**src/rtl/change_dispenser.sv**
```systemverilog
// Greedy change dispenser: plans coins one per cycle from inventory, then ejects them one per coin handshake.
// Latency N plan cycles + >=N eject cycles + 1 done cycle; coin_valid/coin_sel hold steady until coin_ready.
module change_dispenser #(
    parameter int COUNT_W    = 5,
    parameter int INIT_COUNT = 10
) (
    input  logic               clock,
    input  logic               reset,
    input  logic               req_valid,
    input  logic [7:0]         req_amount,
    output logic               req_ready,
    input  logic               dep_valid,
    input  logic [2:0]         dep_coin,
    output logic               coin_valid,
    output logic [2:0]         coin_sel,
    input  logic               coin_ready,
    output logic               done,
    output logic               ok,
    input  logic [2:0]         inv_sel,
    output logic [COUNT_W-1:0] inv_count
);
    typedef enum logic [2:0] {S_IDLE, S_PLAN, S_DISPENSE, S_DONE, S_FAIL} state_t;

    localparam int                 NCOIN    = 5;
    localparam logic [COUNT_W-1:0] CNT_MAX  = {COUNT_W{1'b1}};
    localparam logic [COUNT_W-1:0] CNT_INIT = COUNT_W'(INIT_COUNT);

    function automatic logic [7:0] coin_value(input logic [2:0] code);
        case (code)
            3'd0:    coin_value = 8'd1;
            3'd1:    coin_value = 8'd2;
            3'd2:    coin_value = 8'd5;
            3'd3:    coin_value = 8'd10;
            3'd4:    coin_value = 8'd20;
            default: coin_value = 8'd0;
        endcase
    endfunction

    state_t             state;
    state_t             state_n;
    logic [7:0]         rem;
    logic [7:0]         rem_n;
    logic [COUNT_W-1:0] inv    [NCOIN];
    logic [COUNT_W-1:0] plan   [NCOIN];
    logic [COUNT_W-1:0] plan_n [NCOIN];
    logic               pick_vld;
    logic [2:0]         pick;
    logic [2:0]         sel_n;
    logic               plan_empty;
    logic               hs;
    logic [NCOIN-1:0]   dep_hit;
    logic [NCOIN-1:0]   dec;

    assign hs        = coin_valid && coin_ready;
    assign inv_count = (inv_sel < 3'd5) ? inv[inv_sel] : '0;

    // Ascending scan so the highest eligible denomination wins.
    always_comb begin
        pick_vld = 1'b0;
        pick     = 3'd0;
        for (int d = 0; d < NCOIN; d++) begin
            if (coin_value(3'(d)) <= rem && inv[d] > plan[d]) begin
                pick_vld = 1'b1;
                pick     = 3'(d);
            end
        end
    end

    always_comb begin
        for (int d = 0; d < NCOIN; d++) begin
            dep_hit[d] = dep_valid && (dep_coin == 3'(d));
            dec[d]     = hs && (coin_sel == 3'(d));
        end
    end

    always_comb begin
        state_n = state;
        rem_n   = rem;
        for (int d = 0; d < NCOIN; d++) plan_n[d] = plan[d];
        case (state)
            S_IDLE: begin
                if (req_valid) begin
                    rem_n = req_amount;
                    for (int d = 0; d < NCOIN; d++) plan_n[d] = '0;
                    state_n = (req_amount == 8'd0) ? S_DONE : S_PLAN;
                end
            end
            S_PLAN: begin
                if (pick_vld) begin
                    plan_n[pick] = plan[pick] + COUNT_W'(1);
                    rem_n        = rem - coin_value(pick);
                    if (rem == coin_value(pick)) state_n = S_DISPENSE;
                end else begin
                    state_n = S_FAIL;
                end
            end
            S_DISPENSE: begin
                if (hs) plan_n[coin_sel] = plan[coin_sel] - COUNT_W'(1);
            end
            default: state_n = S_IDLE;
        endcase

        sel_n      = 3'd0;
        plan_empty = 1'b1;
        for (int d = 0; d < NCOIN; d++) begin
            if (plan_n[d] != '0) begin
                sel_n      = 3'(d);
                plan_empty = 1'b0;
            end
        end
        if (state == S_DISPENSE && hs && plan_empty) state_n = S_DONE;
    end

    always_ff @(posedge clock) begin
        if (reset) begin
            state      <= S_IDLE;
            rem        <= 8'd0;
            req_ready  <= 1'b1;
            coin_valid <= 1'b0;
            coin_sel   <= 3'd0;
            done       <= 1'b0;
            ok         <= 1'b0;
            for (int d = 0; d < NCOIN; d++) begin
                inv[d]  <= CNT_INIT;
                plan[d] <= '0;
            end
        end else begin
            state      <= state_n;
            rem        <= rem_n;
            req_ready  <= (state_n == S_IDLE);
            coin_valid <= (state_n == S_DISPENSE);
            coin_sel   <= sel_n;
            done       <= (state_n == S_DONE) || (state_n == S_FAIL);
            ok         <= (state_n == S_DONE);
            for (int d = 0; d < NCOIN; d++) begin
                plan[d] <= plan_n[d];
                // A deposit and an ejection of the same coin cancel, even when saturated.
                if (dec[d] && !dep_hit[d]) begin
                    inv[d] <= inv[d] - COUNT_W'(1);
                end else if (dep_hit[d] && !dec[d] && inv[d] != CNT_MAX) begin
                    inv[d] <= inv[d] + COUNT_W'(1);
                end
            end
        end
    end
endmodule

```
**config.mk**
```make
export PLATFORM = asap7
export DESIGN_NAME = change_dispenser
export DESIGN_NICKNAME = d
export VERILOG_FILES = /design/src/rtl/change_dispenser.sv
export SDC_FILE = /design/constraint.sdc
export NUM_CORES = 1
export LEC_CHECK = 0
export BUFFER_PORTS_ARGS = -buffer_cell BUFx4_ASAP7_75t_R
export CAP_MARGIN = 15
export CORE_AREA = 3 3 15.4 15.6
export CORNER = WC
export CTS_BUF_LIST = BUFx16f_ASAP7_75t_R
export DETAILED_ROUTE_END_ITERATION = 10
export DIE_AREA = 0 0 18.4 18.6
export PLACE_DENSITY = 0.79
export SLEW_MARGIN = 20
export SYNTH_ARGS = -nofsm -noshare
export SYNTH_HDL_FRONTEND = slang
export SYNTH_SLANG_ARGS = --single-unit
export TNS_END_PERCENT = 1
```
**constraint.sdc**
```tcl
# times in ps, capacitances in fF
create_clock -name clock -period 750 [get_ports clock]
set_clock_uncertainty 10 [all_clocks]
set_input_delay 150 -clock clock [delete_from_list [all_inputs] [get_ports clock]]
set_output_delay 150 -clock clock [all_outputs]
set_load 5 [all_outputs]
```
==> After elaboration in Yosys (flattened, before gate mapping) <==
Memories as Yosys holds them, arrays and structs flattened.
Index checks and enable logic that the tools add are counted.
{ "word_totals": {"regBits": 18, "ram_bits": 50, "out_inout_bits": 12, "wordCells": 234, "mem_count": 2} }
{ "mem_list": {"columns": ["name", "depth", "word_bits", "read_ports", "rd_ports_with_merged_regs", "write_ports", "line", "text"], "rows": [
  ["inv", 5, 5, 6, 0, 5, "43", "logic [COUNT_W-1:0] inv [NCOIN];"],
  ["plan", 5, 5, 7, 0, 5, "44", "logic [COUNT_W-1:0] plan [NCOIN];"]
]} }
{ "op_classes": {"n_addsub": 13, "magnitude_cmp": 15, "eq_ne": 25, "n_mux": 94, "n_bitwise": 17, "n_reduce_logical": 60} }
{ "ops": {"columns": ["op", "count"], "rows": [
  ["2-to-1 mux 5 bit", 18],
  ["2-to-1 mux 25 bit", 3],
  ["one-hot mux 25 bit (3 select lines)", 1],
  ["bitwise mux 25 bit", 2],
  ["2-to-1 mux 1 bit", 50],
  ["logical AND 1 bit", 35],
  ["2-to-1 mux 8 bit", 4],
  ["adder 5 x 1 -> 5 bit, second input constant", 6],
  ["demux 5 bit (select 3 bit)", 2],
  ["2-to-1 mux 3 bit", 10],
  ["subtractor 5 x 1 -> 5 bit, second input constant", 6],
  ["== test 3 x 2 -> 1 bit, second input constant", 9],
  ["greater-than comparator 5 bit", 5],
  ["inequality test 5 bit, second input constant", 5],
  ["one-hot mux 5 bit (5 select lines)", 1],
  ["nonzero test 5 bit", 5],
  ["one-hot mux 8 bit (2 select lines)", 1],
  ["zero test 3 bit", 5],
  ["OR 1 bit", 15],
  ["== test 3 x 1 -> 1 bit, second input constant", 4],
  ["== test 3 bit, second input constant", 4],
  ["zero test 1 bit", 10],
  ["one-hot mux 3 bit (3 select lines)", 1],
  ["== test 8 bit", 1],
  ["17 further kinds", 21]
]} }

==> Longest topological paths before layout <==
Gate-level depths: netlist of the first run.
An unclocked memory read counts as a cell.
{ "logic_depth": {"word_depth": 25, "ltp_mapped": 18, "depth_no_buf": 16} }

==> Worst setup path after synthesis of the first run <==
No wires, ideal clock.
{ "synth_path": {"kind": "reg2reg", "start": "register rem[5]", "end": "register rem[7]", "setup_ps": 28.2, "arrival_time_ps": 782.1, "t_required_ps": 711.8, "slack_ps": -70.3, "stages_incl_launch_ff": 17, "path_cell_list": "DFFHQNx1 AND3x1 AND2x2 OR2x2 AOI21x1 INVx4 BUFx3 AND2x2 AND3x1 FAx1 FAx1 FAx1 FAx1 AND3x1 AO32x1 AO21x1 AND2x2"} }
{ "synth_via": {"elab_chain_cells": 13, "word_cells_on_any_way": 32} }
{ "synth_rtl": {"columns": ["element", "line", "text"], "rows": [
  ["start, declared", "41", "logic [7:0] rem;"],
  ["start signal, assigned", "129", "rem <= rem_n;"],
  ["less-or-equal comparator 2 x 8 -> 1 bit", "62", "if (coin_value(3'(d)) <= rem && inv[d] > plan[d]) begin"],
  ["logical AND 1 bit", "62", null],
  ["2-to-1 mux 1 bit", "62", null],
  ["2-to-1 mux 3 bit (3 in series)", "62", null],
  ["== test 3 bit (tied with other cells)", "29", "case (code)"],
  ["one-hot mux 5 bit (5 select lines)", "29", null],
  ["2-to-1 mux 8 bit", "89", "if (pick_vld) begin"],
  ["2-to-1 mux 8 bit", "80", "case (state)"],
  ["subtractor 8 bit", "91", "rem_n = rem - coin_value(pick);"],
  ["2-to-1 mux 8 bit", "89", null],
  ["one-hot mux 8 bit (2 select lines)", "80", null]
]} }
Several ways; a longest one is shown, not always the timed one. The select of a mux whose other input is x is not followed.
A chain may end at the register's enable or synchronous reset.

==> run summary, run 1 <==
Iteration-0 DRC Markers: 164
class of the tightest hold or removal check: flop to flop
number of synthesized register bits: 68
required time reported for the critical path endpoint: 785 ps
Syn-to-layout area delta: 20.9%
cell with the largest stage delay on the worst path: DFFHQNx1_ASAP7_75t_R
run status: finished, violations left
headroom to the max-slew limit: 0.331
post-route cell area: 104 sq um
Slowest Stage Delay on Critical Path: 87 ps
total stage count of the critical path: 14
ratio of final minimum period to clock period: 1.03
residual overflow from global routing: 0
pre-CTS setup slack: -40.3 ps
Worst Setup Path Type: flop to flop
most used cells in the layout excluding fill and tap cells: BUFx2_ASAP7_75t_R, INVx1_ASAP7_75t_R, AO21x1_ASAP7_75t_R, DFFHQNx1_ASAP7_75t_R, NAND2x1_ASAP7_75t_R
post-synthesis sequential area ratio: 0.230
instance area at placement: 100 sq um
detailed-route vias per instance: 7.99
most common flop cell mapped by yosys: DFFHQNx1_ASAP7_75t_R
worst vdd rail ir drop: 2.41 mV
unrepaired setup endpoints after global routing: true
clock latency of the later-clocked register in the worst-skew pair: 67 ps
reg-to-reg setup timing slack: -24 ps
crit path time final: 774 ps
violations in the final reports: setup timing
total nets after synthesis: 776
worst endpoint data arrival time: 809 ps
clock-pin transition on the worst setup and hold timing paths: 15 ps
cell count after synthesis: 745
largest fanout on the critical path: 6
final setup slack of the worst path: -24.4 ps
Final setup violation count: 5
num ports: 31
via count of the first global-routing pass: 7,178
max-cap violation count: 0
hold buffer count at CTS: 0
weighted congestion at the end of routability-driven global placement: 0.707
last element of the critical path: state[0]
total vias in the final route: 7,934
Routed WL per cell: 2.37 um
Total Wirelength: 2.35 mm
proportion of synthesized flip-flops having asynchronous set or reset: 0
starting density of the core: 0.573
most common cell after layout, fill and taps aside: BUFx2_ASAP7_75t_R
static power due to leakage: 1450 nW
cell-by-cell listing of the critical path: INVx3 -> OA211x2 -> OA221x2 -> BUFx3 -> OA21x2 -> OR3x1 -> AO32x1 -> AO21x2 -> XNOR2x1 -> OA222x2 -> AND4x1 -> AND3x4 -> AND4x1 -> OA21x2
CTS root buf: BUFx16f_ASAP7_75t_R
Worst Tran Pin Value: 214 ps
Setup crit start kind: flop
die outline width: 18.4 um
CTS Sinks: 68
Max Clk Rate: 1290 MHz
clock tree from TritonCTS: done
Placed Instances: 974
endpoint of the worst register-to-register path: state[0]
hpwl dp: 1.90 mm
DRC errors left: 0
level count of the clock H-tree: 3
fraction of layout cells with a size suffix above 1: 0.432
clock tree buffer depth: 2
fin nets: 929
syn avg cell area: 0.116 sq um
Power per Cell Area: 5190 nW/um^2
Reg2Reg Launch Point: inv[3][0]
category of the worst setup path capture point: flop
GRT Resource Usage Total: 0.0814
Core Box Area: 150 sq um
global-route wire length before repair: 3.62 mm
floorplan die height: 18.6 um
number of distinct library cells after synthesis: 48
Critical path buffers and inverters: 2
Fin. Hold Viols: 0
filler cell count: 737
max-slew violation total from the final report: 0
number of port buffers: 30
crit path launch: inv[3][0]
Non-Filler Instances: 993
worst reg2reg path depth: 14
Diodes inserted: 0
Syn. warnings: 7
Antenna Violating Nets Remaining: 0
num rows: 45
gate family responsible for the most delay along the worst path: compound AO/OA/AOI/OAI gates
overall die area: 342 sq um
post-synthesis instance area: 86.1 sq um
maximum number of pins on one net before global-route repair: 39
drt first pass iters: 4
total CTS buffers: 9
final cell utilization of the core: 0.692
[synthesized netlist by cell type (2+ instances only)]
| library cell | instances | area share |
|---|---|---|
| OA211x2_ASAP7_75t_R | 25 | 0.034 |
| OAI22x1_ASAP7_75t_R | 3 | 0.0051 |
| OA22x2_ASAP7_75t_R | 12 | 0.020 |
| AO221x1_ASAP7_75t_R | 6 | 0.010 |
| AND3x1_ASAP7_75t_R | 31 | 0.032 |
| INVx1_ASAP7_75t_R | 81 | 0.041 |
| AO22x1_ASAP7_75t_R | 11 | 0.017 |
| OA31x2_ASAP7_75t_R | 3 | 0.0076 |
| NAND2x1_ASAP7_75t_R | 53 | 0.054 |
| OR2x2_ASAP7_75t_R | 18 | 0.018 |
| AOI22x1_ASAP7_75t_R | 6 | 0.010 |
| NAND3x1_ASAP7_75t_R | 3 | 0.0056 |
| BUFx6f_ASAP7_75t_R | 2 | 0.0034 |
| XNOR2x2_ASAP7_75t_R | 13 | 0.024 |
| BUFx2_ASAP7_75t_R | 32 | 0.027 |
| AND5x1_ASAP7_75t_R | 7 | 0.0095 |
| OR5x1_ASAP7_75t_R | 4 | 0.0054 |
| AOI211x1_ASAP7_75t_R | 3 | 0.0061 |
| AOI221x1_ASAP7_75t_R | 3 | 0.0071 |
| DFFHQNx1_ASAP7_75t_R | 68 | 0.23 |
| AO21x1_ASAP7_75t_R | 79 | 0.080 |
| XOR2x2_ASAP7_75t_R | 3 | 0.0056 |
| OR3x1_ASAP7_75t_R | 27 | 0.027 |
| AOI21x1_ASAP7_75t_R | 14 | 0.019 |
| OA222x2_ASAP7_75t_R | 8 | 0.016 |
| AND4x1_ASAP7_75t_R | 14 | 0.017 |
| MAJx2_ASAP7_75t_R | 3 | 0.0046 |
| NOR2x1_ASAP7_75t_R | 47 | 0.048 |
| BUFx3_ASAP7_75t_R | 3 | 0.0030 |
| INVx2_ASAP7_75t_R | 3 | 0.0020 |
| AO32x1_ASAP7_75t_R | 9 | 0.012 |
| AND2x2_ASAP7_75t_R | 53 | 0.054 |
| OA21x2_ASAP7_75t_R | 39 | 0.046 |
| AO211x2_ASAP7_75t_R | 2 | 0.0054 |
| FAx1_ASAP7_75t_R | 12 | 0.028 |
| OR4x1_ASAP7_75t_R | 13 | 0.015 |
| OAI21x1_ASAP7_75t_R | 21 | 0.028 |
[what timing repair did]
action | CTS | global route
endpoints found under the setup margin | 7 | 8
resized for setup | 5 | 2
pin swaps | 13 | 8
setup buffers | 2 | 1
[report_power, final]
group	leakage (nW)	internal [mW]	switching, mW
clock	69.0	0.0662	0.0374
combinational	1190	0.154	0.169
sequential	184	0.104	0.00798
[logic make-up after synthesis]
kind of cell	count (synthesis)	synth area share
buffers and inverters	123	0.0786
AOI/OAI and AO/OA	248	0.333
xor gates and xnor gates	17	0.0319
and+or+nand+nor	274	0.293
DFF	68	0.230
adders and majority gates	15	0.0330
[metrics by stage]
step	total power [mW]	setup TNS, ps	hold WS, ps
2_1_floorplan	0.356	-271	86.5
3_3_place_gp	0.420	-63.4	92.7
3_5_place_dp	0.425	-127	92.9
4_1_cts	0.533	-47.9	93.0
5_1_grt	0.554	-158	99.8
6_report	0.540	-67.0	93.6
[registers in the layout, indices dropped and copies added, names as in the netlist]
signal,count
inv,25
coin_valid,1
plan,25
done,1
req_ready,1
state,3
rem,8
coin_sel,3
ok,1
[final cells by class]
type / count / area, sq um / area share
clock inverter: 7 / 0.423 / 0.00406
timing repair buffer: 179 / 14.3 / 0.138
tap: 90 / 2.62 / 0.0252
clock buffer: 9 / 2.89 / 0.0277
sequential: 68 / 19.8 / 0.191
inverter: 86 / 3.88 / 0.0373
multi-input combinational: 554 / 60.1 / 0.577
[worst min path at each step]
stage / from / depth (start not counted) / slack [ps] / to
2_1_floorplan: rem[4] / 1 / 87 / rem[4]
3_3_place_gp: rem[4] / 1 / 93 / rem[4]
3_5_place_dp: rem[4] / 1 / 93 / rem[4]
4_1_cts: rem[4] / 1 / 93 / rem[4]
5_1_grt: rem[4] / 1 / 100 / rem[4]
6_report: rem[4] / 1 / 94 / rem[4]
[per-layer routing]
| layer | vias to the layer above | wire [um] | GRT usage |
|---|---|---|---|
| M7 | - | 0 | 0 |
| M6 | 0 | 8 | 0 |
| M5 | 8 | 116 | 0.0318 |
| M4 | 104 | 354 | 0.0236 |
| M3 | 717 | 1130 | 0.166 |
| M2 | 4173 | 739 | 0.173 |
| M1 | 2932 | - | - |
No activity file was read; power rests on OpenSTA's default activity.
==> run 2: changes to the inputs <==
--- a/config.mk
+++ b/config.mk
@@ -7,12 +7,13 @@
 export LEC_CHECK = 0
 export BUFFER_PORTS_ARGS = -buffer_cell BUFx4_ASAP7_75t_R
 export CAP_MARGIN = 15
-export CORE_AREA = 3 3 15.4 15.6
+export CORE_AREA = 3 3 17.8 18
 export CORNER = WC
 export CTS_BUF_LIST = BUFx16f_ASAP7_75t_R
 export DETAILED_ROUTE_END_ITERATION = 10
-export DIE_AREA = 0 0 18.4 18.6
-export PLACE_DENSITY = 0.79
+export DIE_AREA = 0 0 20.8 21
+export PLACE_DENSITY = 0.6
+export SETUP_SLACK_MARGIN = 10.0
 export SLEW_MARGIN = 20
 export SYNTH_ARGS = -nofsm -noshare
 export SYNTH_HDL_FRONTEND = slang
==> run summary, run 2 (synthesis results as in run 1) <==
CTS root buf: BUFx16f_ASAP7_75t_R (unchanged)
most common cell after layout, fill and taps aside: BUFx2_ASAP7_75t_R (unchanged)
Reg2Reg Launch Point: inv[4][2] (was inv[3][0])
starting density of the core: 0.400 (was 0.573)
weighted congestion at the end of routability-driven global placement: 0.617 (was 0.707)
num ports: 31 (unchanged)
M2 WL: 880 um (was 739 um)
total M3 wirelength after detailed routing: 1.20 mm (was 1.13 mm)
clock latency of the later-clocked register in the worst-skew pair: 67 ps (about the same)
most used cells in the layout excluding fill and tap cells: BUFx2_ASAP7_75t_R, INVx1_ASAP7_75t_R, AO21x1_ASAP7_75t_R, DFFHQNx1_ASAP7_75t_R, NAND2x1_ASAP7_75t_R (unchanged)
Iteration-0 DRC Markers: 187 (was 164)
HP Start: inv[0][0] (was rem[4])
die outline width: 20.8 um (was 18.4 um)
ratio of final minimum period to clock period: 1.02 (was 1.03)
detailed-route vias per instance: 7.59 (was 7.99)
CTS Sinks: 68 (unchanged)
total vias in the final route: 7,810 (was 7,934)
Antenna Violating Nets Remaining: 0 (unchanged)
Fin. Hold Viols: 0 (unchanged)
Setup crit start kind: flop (unchanged)
total CTS buffers: 9 (unchanged)
hpwl dp: 2.05 mm (was 1.90 mm)
crit path time final: 766 ps (was 774 ps)
maximum number of pins on one net before global-route repair: 38 (was 39)
largest registers ranked by flip-flop count: inv: 25 flops, plan: 25 flops, rem: 8 flops (unchanged)
Max Used Layer: M6 (unchanged)
fin nets: 947 (was 929)
Worst Setup Path Type: flop to flop (unchanged)
Diodes inserted: 0 (unchanged)
worst reg2reg path depth: 14 (unchanged)
largest fanout on the critical path: 10 (was 6)
via count of the first global-routing pass: 7,130 (was 7,178)
global-route wire length before repair: 3.77 mm (was 3.62 mm)
class of the tightest hold or removal check: flop to flop (unchanged)
WHS Endpoint: inv[0][0] (was rem[4])
max-slew violation total from the final report: 0 (unchanged)
Power per Cell Area: 5270 nW/um^2 (was 5190 nW/um^2)
length of routed M4 wiring: 303 um (was 354 um)
Worst Tran Pin Value: 221 ps (was 214 ps)
violations in the final reports: setup timing (unchanged)
unrepaired setup endpoints after global routing: true (unchanged)
worst endpoint data arrival time: 802 ps (was 809 ps)
number of port buffers: 30 (unchanged)
Routed WL per cell: 2.43 um (was 2.37 um)
num rows: 54 (was 45)
endpoint of the worst register-to-register path: state[0] (unchanged)
level count of the clock H-tree: 3 (unchanged)
final setup slack of the worst path: -16.4 ps (was -24.4 ps)
headroom to the max-slew limit: 0.311 (was 0.331)
Total Wirelength: 2.50 mm (was 2.35 mm)
Core Box Area: 215 sq um (was 150 sq um)
worst vdd rail ir drop: 1.91 mV (was 2.41 mV)
drt first pass iters: 4 (unchanged)
overall die area: 437 sq um (was 342 sq um)
run status: finished, violations left (unchanged)
GRT Resource Usage Total: 0.0677 (was 0.0814)
Final setup violation count: 4 (was 5)
clock tree from TritonCTS: done (unchanged)
Syn-to-layout area delta: 23.8% (was 20.9%)
fraction of layout cells with a size suffix above 1: 0.450 (was 0.432)
required time reported for the critical path endpoint: 786 ps (was 785 ps)
Worst Hold Depth: 1 (unchanged)
floorplan die height: 21 um (was 18.6 um)
pre-CTS setup slack: -36.9 ps (was -40.3 ps)
hold buffer count at CTS: 0 (unchanged)
clock-pin transition on the worst setup and hold timing paths: 16 ps (was 15 ps)
reg-to-reg setup timing slack: -16 ps (was -24 ps)
crit path launch: inv[4][2] (was inv[3][0])
Final TNS setup: -55.1 ps (was -67.0 ps)
clock tree buffer depth: 2 (unchanged)
Max Clk Rate: 1300 MHz (was 1290 MHz)
residual overflow from global routing: 0 (unchanged)
DRC errors left: 0 (unchanged)
max-cap violation count: 0 (unchanged)
static power due to leakage: 1480 nW (was 1450 nW)
category of the worst setup path capture point: flop (unchanged)
[run 2: critical path, stage by stage (launching register included)]
cell and delay (ps):
DFFHQNx1_ASAP7_75t_R 79, INVx1_ASAP7_75t_R 26, AO22x1_ASAP7_75t_R 50, AOI22x1_ASAP7_75t_R 39
AOI21x1_ASAP7_75t_R 44, BUFx3_ASAP7_75t_R 53, AND2x2_ASAP7_75t_R 37, OR4x1_ASAP7_75t_R 57
AO21x2_ASAP7_75t_R 51, XNOR2x1_ASAP7_75t_R 42, OA222x2_ASAP7_75t_R 65, AND4x1_ASAP7_75t_R 55
AND3x4_ASAP7_75t_R 49, AND4x1_ASAP7_75t_R 49, OA21x2_ASAP7_75t_R 35
[run 2: area by class of cell]
| cell class | instances | area, sq um |
|---|---|---|
| flip-flops and latches | 68 | 19.8 |
| fillers | 1114 | 108 |
| repair inverters | 1 | 0.0583 |
| well taps | 108 | 3.15 |
| multi-input cells | 554 | 60.2 |
| clock buffers | 10 | 3.21 |
| repair buffers | 196 | 15.7 |
| inverters | 86 | 3.89 |
| clock inverters | 6 | 0.437 |
[run 2: per-layer routing]
| metal | track usage | vias up |
|---|---|---|
| M1 | - | 2967 |
| M2 | 0.149 | 4243 |
| M3 | 0.136 | 534 |
| M4 | 0.0167 | 62 |
| M5 | 0.0257 | 4 |
| M6 | 0 | 0 |
| M7 | 0 | - |
[run 2: worst max-delay path by stage]
| stage | to | cells past startpoint | slack, ps |
|---|---|---|---|
| 2_1_floorplan | rem[7] | 16 | -57 |
| 3_3_place_gp | state[0] | 14 | -26 |
| 3_5_place_dp | state[0] | 14 | -37 |
| 4_1_cts | state[0] | 14 | -9 |
| 5_1_grt | state[0] | 14 | -32 |
| 6_report | state[0] | 14 | -16 |
[run 2: power by group]
group	leakage (nW)	internal, mW	switching (mW)	total [mW]
registers	184	0.104	0.00712	0.111
clock network	77.1	0.0737	0.0404	0.114
logic	1220	0.163	0.173	0.336
[run 2: repair_timing]
item,4_1_cts,5_1_grt
gates cloned,1,0
setup buffers,5,3
endpoints found under the setup margin,9,10
pin swaps,25,8
gates resized for setup,13,5
[run 2: per-stage QoR]
step	hold WS, ps	instances	power, mW	util	area, sq um
2_1_floorplan	86.5	745	0.356	-	86.4
6_report	99.3	1029	0.561	0.495	106
4_1_cts	98.6	1026	0.554	0.493	106
3_5_place_dp	97.1	1004	0.429	0.471	101
3_3_place_gp	97.1	1004	0.426	0.471	101
5_1_grt	104	1029	0.578	0.495	106
==> run 3: changes to the inputs <==
--- a/config.mk
+++ b/config.mk
@@ -12,7 +12,7 @@
 export CTS_BUF_LIST = BUFx16f_ASAP7_75t_R
 export DETAILED_ROUTE_END_ITERATION = 10
 export DIE_AREA = 0 0 20.8 21
-export PLACE_DENSITY = 0.6
+export PLACE_DENSITY = 0.58
 export SETUP_SLACK_MARGIN = 10.0
 export SLEW_MARGIN = 20
 export SYNTH_ARGS = -nofsm -noshare
==> constraint.sdc (replaced) <==
# times in ps, capacitances in fF
create_clock -name clock -period 820 [get_ports clock]
set_clock_uncertainty 10 [all_clocks]
set_input_delay 164 -clock clock [delete_from_list [all_inputs] [get_ports clock]]
set_output_delay 164 -clock clock [all_outputs]
set_load 5 [all_outputs]
==> run summary, run 3 (synthesis results as in run 1) <==
CTS root buf: BUFx16f_ASAP7_75t_R (unchanged)
weighted congestion at the end of routability-driven global placement: 0.627 (was 0.617)
static power due to leakage: 1340 nW (was 1480 nW)
Final setup violation count: 0 (was 4)
reg-to-reg setup timing slack: 18 ps (was -16 ps)
detailed-route vias per instance: 7.99 (was 7.59)
maximum number of pins on one net before global-route repair: 27 (was 38)
hpwl dp: 2.02 mm (was 2.05 mm)
cell-by-cell listing of the critical path: AND3x1 -> AO32x1 -> OR2x2 -> AOI21x1 -> BUFx3 -> AND2x2 -> OR4x1 -> AO21x2 -> XNOR2x1 -> OA222x2 -> AND5x2 -> AND3x2 -> AND4x1 -> OA21x2 (was INVx1 -> AO22x1 -> AOI22x1 -> AOI21x1 -> BUFx3 -> AND2x2 -> OR4x1 -> AO21x2 -> XNOR2x1 -> OA222x2 -> AND4x1 -> AND3x4 -> AND4x1 -> OA21x2)
overall die area: 437 sq um (unchanged)
total M3 wirelength after detailed routing: 1.21 mm (was 1.20 mm)
floorplan die height: 21 um (unchanged)
max-cap violation count: 0 (unchanged)
worst vdd rail ir drop: 1.64 mV (was 1.91 mV)
Worst Setup Path Type: flop to flop (unchanged)
Total Wirelength: 2.51 mm (was 2.50 mm)
fraction of layout cells with a size suffix above 1: 0.386 (was 0.450)
Power per Cell Area: 4910 nW/um^2 (was 5270 nW/um^2)
Final TNS setup: 0 ps (was -55.1 ps)
largest fanout on the critical path: 15 (was 10)
clock latency of the later-clocked register in the worst-skew pair: 67 ps (about the same)
Syn-to-layout area delta: 15.8% (was 23.8%)
via count of the first global-routing pass: 6,677 (was 7,130)
class of the tightest hold or removal check: flop to flop (unchanged)
unrepaired setup endpoints after global routing: true (unchanged)
clock tree buffer depth: 2 (unchanged)
drt first pass iters: 4 (unchanged)
Slowest Stage Delay on Critical Path: 79 ps (about the same)
WHS Endpoint: rem[4] (was inv[0][0])
num ports: 31 (unchanged)
Iteration-0 DRC Markers: 235 (was 187)
worst endpoint data arrival time: 837 ps (was 802 ps)
total CTS buffers: 9 (unchanged)
Fin. Hold Viols: 0 (unchanged)
max-slew violation total from the final report: 0 (unchanged)
most used cells in the layout excluding fill and tap cells: INVx1_ASAP7_75t_R, AO21x1_ASAP7_75t_R, BUFx2_ASAP7_75t_R, DFFHQNx1_ASAP7_75t_R, NAND2x1_ASAP7_75t_R (was BUFx2_ASAP7_75t_R, INVx1_ASAP7_75t_R, AO21x1_ASAP7_75t_R, DFFHQNx1_ASAP7_75t_R, NAND2x1_ASAP7_75t_R)
hold buffer count at CTS: 0 (unchanged)
Antenna Violating Nets Remaining: 0 (unchanged)
fin nets: 857 (was 947)
M2 WL: 941 um (was 880 um)
clock-pin transition on the worst setup and hold timing paths: 16 ps (about the same)
run status: complete, no violations (was finished, violations left)
Critical path buffers and inverters: 1 (was 2)
cell with the largest stage delay on the worst path: DFFHQNx1_ASAP7_75t_R (unchanged)
largest registers ranked by flip-flop count: inv: 25 flops, plan: 25 flops, rem: 8 flops (unchanged)
level count of the clock H-tree: 3 (unchanged)
filler cell count: 1,109 (was 1,114)
clock tree from TritonCTS: done (unchanged)
residual overflow from global routing: 0 (unchanged)
total vias in the final route: 7,504 (was 7,810)
GRT Resource Usage Total: 0.0670 (was 0.0677)
CTS Sinks: 68 (unchanged)
Worst Tran Pin Value: 221 ps (about the same)
gate family responsible for the most delay along the worst path: simple AND/OR/NAND/NOR gates (was compound AO/OA/AOI/OAI gates)
worst reg2reg path depth: 14 (unchanged)
HP Start: rem[4] (was inv[0][0])
length of routed M4 wiring: 269 um (was 303 um)
ratio of final minimum period to clock period: 0.978 (was 1.02)
category of the worst setup path capture point: flop (unchanged)
headroom to the max-slew limit: 0.310 (was 0.311)
required time reported for the critical path endpoint: 855 ps (was 786 ps)
die outline width: 20.8 um (unchanged)
most common cell after layout, fill and taps aside: INVx1_ASAP7_75t_R (was BUFx2_ASAP7_75t_R)
global-route wire length before repair: 3.71 mm (was 3.77 mm)
final cell utilization of the core: 0.464 (was 0.495)
DRC errors left: 0 (unchanged)
Reg2Reg Launch Point: rem[5] (was inv[4][2])
Max Clk Rate: 1250 MHz (was 1300 MHz)
Core Box Area: 215 sq um (unchanged)
Worst Hold Depth: 1 (unchanged)
num rows: 54 (unchanged)
Routed WL per cell: 2.67 um (was 2.43 um)
crit path time final: 802 ps (was 766 ps)
starting density of the core: 0.400 (unchanged)
Setup crit start kind: flop (unchanged)
endpoint of the worst register-to-register path: state[0] (unchanged)
Diodes inserted: 0 (unchanged)
number of port buffers: 30 (unchanged)
[run 3: report_power, final]
part | total, mW | leakage (nW) | switching (mW) | internal (mW)
registers | 0.103 | 184 | 0.00838 | 0.0947
clock network | 0.117 | 88.4 | 0.0375 | 0.0793
logic | 0.269 | 1070 | 0.147 | 0.121
[run 3: area by class of cell]
class / instances / area [sq um] / share of cell area
Multi-Input combinational cell: 554 / 59.8 / 0.600
Tap cell: 108 / 3.15 / 0.0316
Sequential cell: 68 / 19.8 / 0.199
Clock buffer: 12 / 3.85 / 0.0386
Timing Repair Buffer: 107 / 8.82 / 0.0885
Inverter: 86 / 3.89 / 0.0391
Clock inverter: 4 / 0.262 / 0.00263
[run 3: stage by stage]
step	power [mW]	hold WS (ps)	cells	setup slack (ps)	instance area, sq um
final	0.490	94.7	939	18.4	99.6
after global routing	0.501	97.2	939	6.61	99.6
after CTS	0.481	95.1	933	11.2	98.9
after detailed placement	0.364	93.3	916	9.70	94.7
after global placement	0.363	92.1	916	18.4	94.7
after floorplan	0.325	86.5	745	13.0	86.4
[run 3: how the worst max path moves through the flow]
stage | startpoint | end | slack (ps) | cells past startpoint
after floorplan | rem[3] | rem[7] | 13 | 17
final | rem[5] | state[0] | 18 | 14
after CTS | inv[3][1] | state[0] | 11 | 13
after global routing | rem[5] | state[0] | 7 | 14
after global placement | rem[7] | state[0] | 18 | 14
after detailed placement | inv[3][1] | ok | 10 | 13
[run 3: per-layer routing]
layer | up-vias | part of all wire | global-route usage
M1 | 2788 | - | -
M2 | 4100 | 0.37 | 0.152
M3 | 538 | 0.48 | 0.134
M4 | 76 | 0.11 | 0.0183
M5 | 2 | 0.036 | 0.0191
M6 | 0 | 0 | 0
M7 | - | 0 | 0
[run 3: timing repair]
action	4_1_cts	5_1_grt
setup buffers	1	6
pin swaps	2	10
resized for setup	1	7
endpoints found under the setup margin	2	7
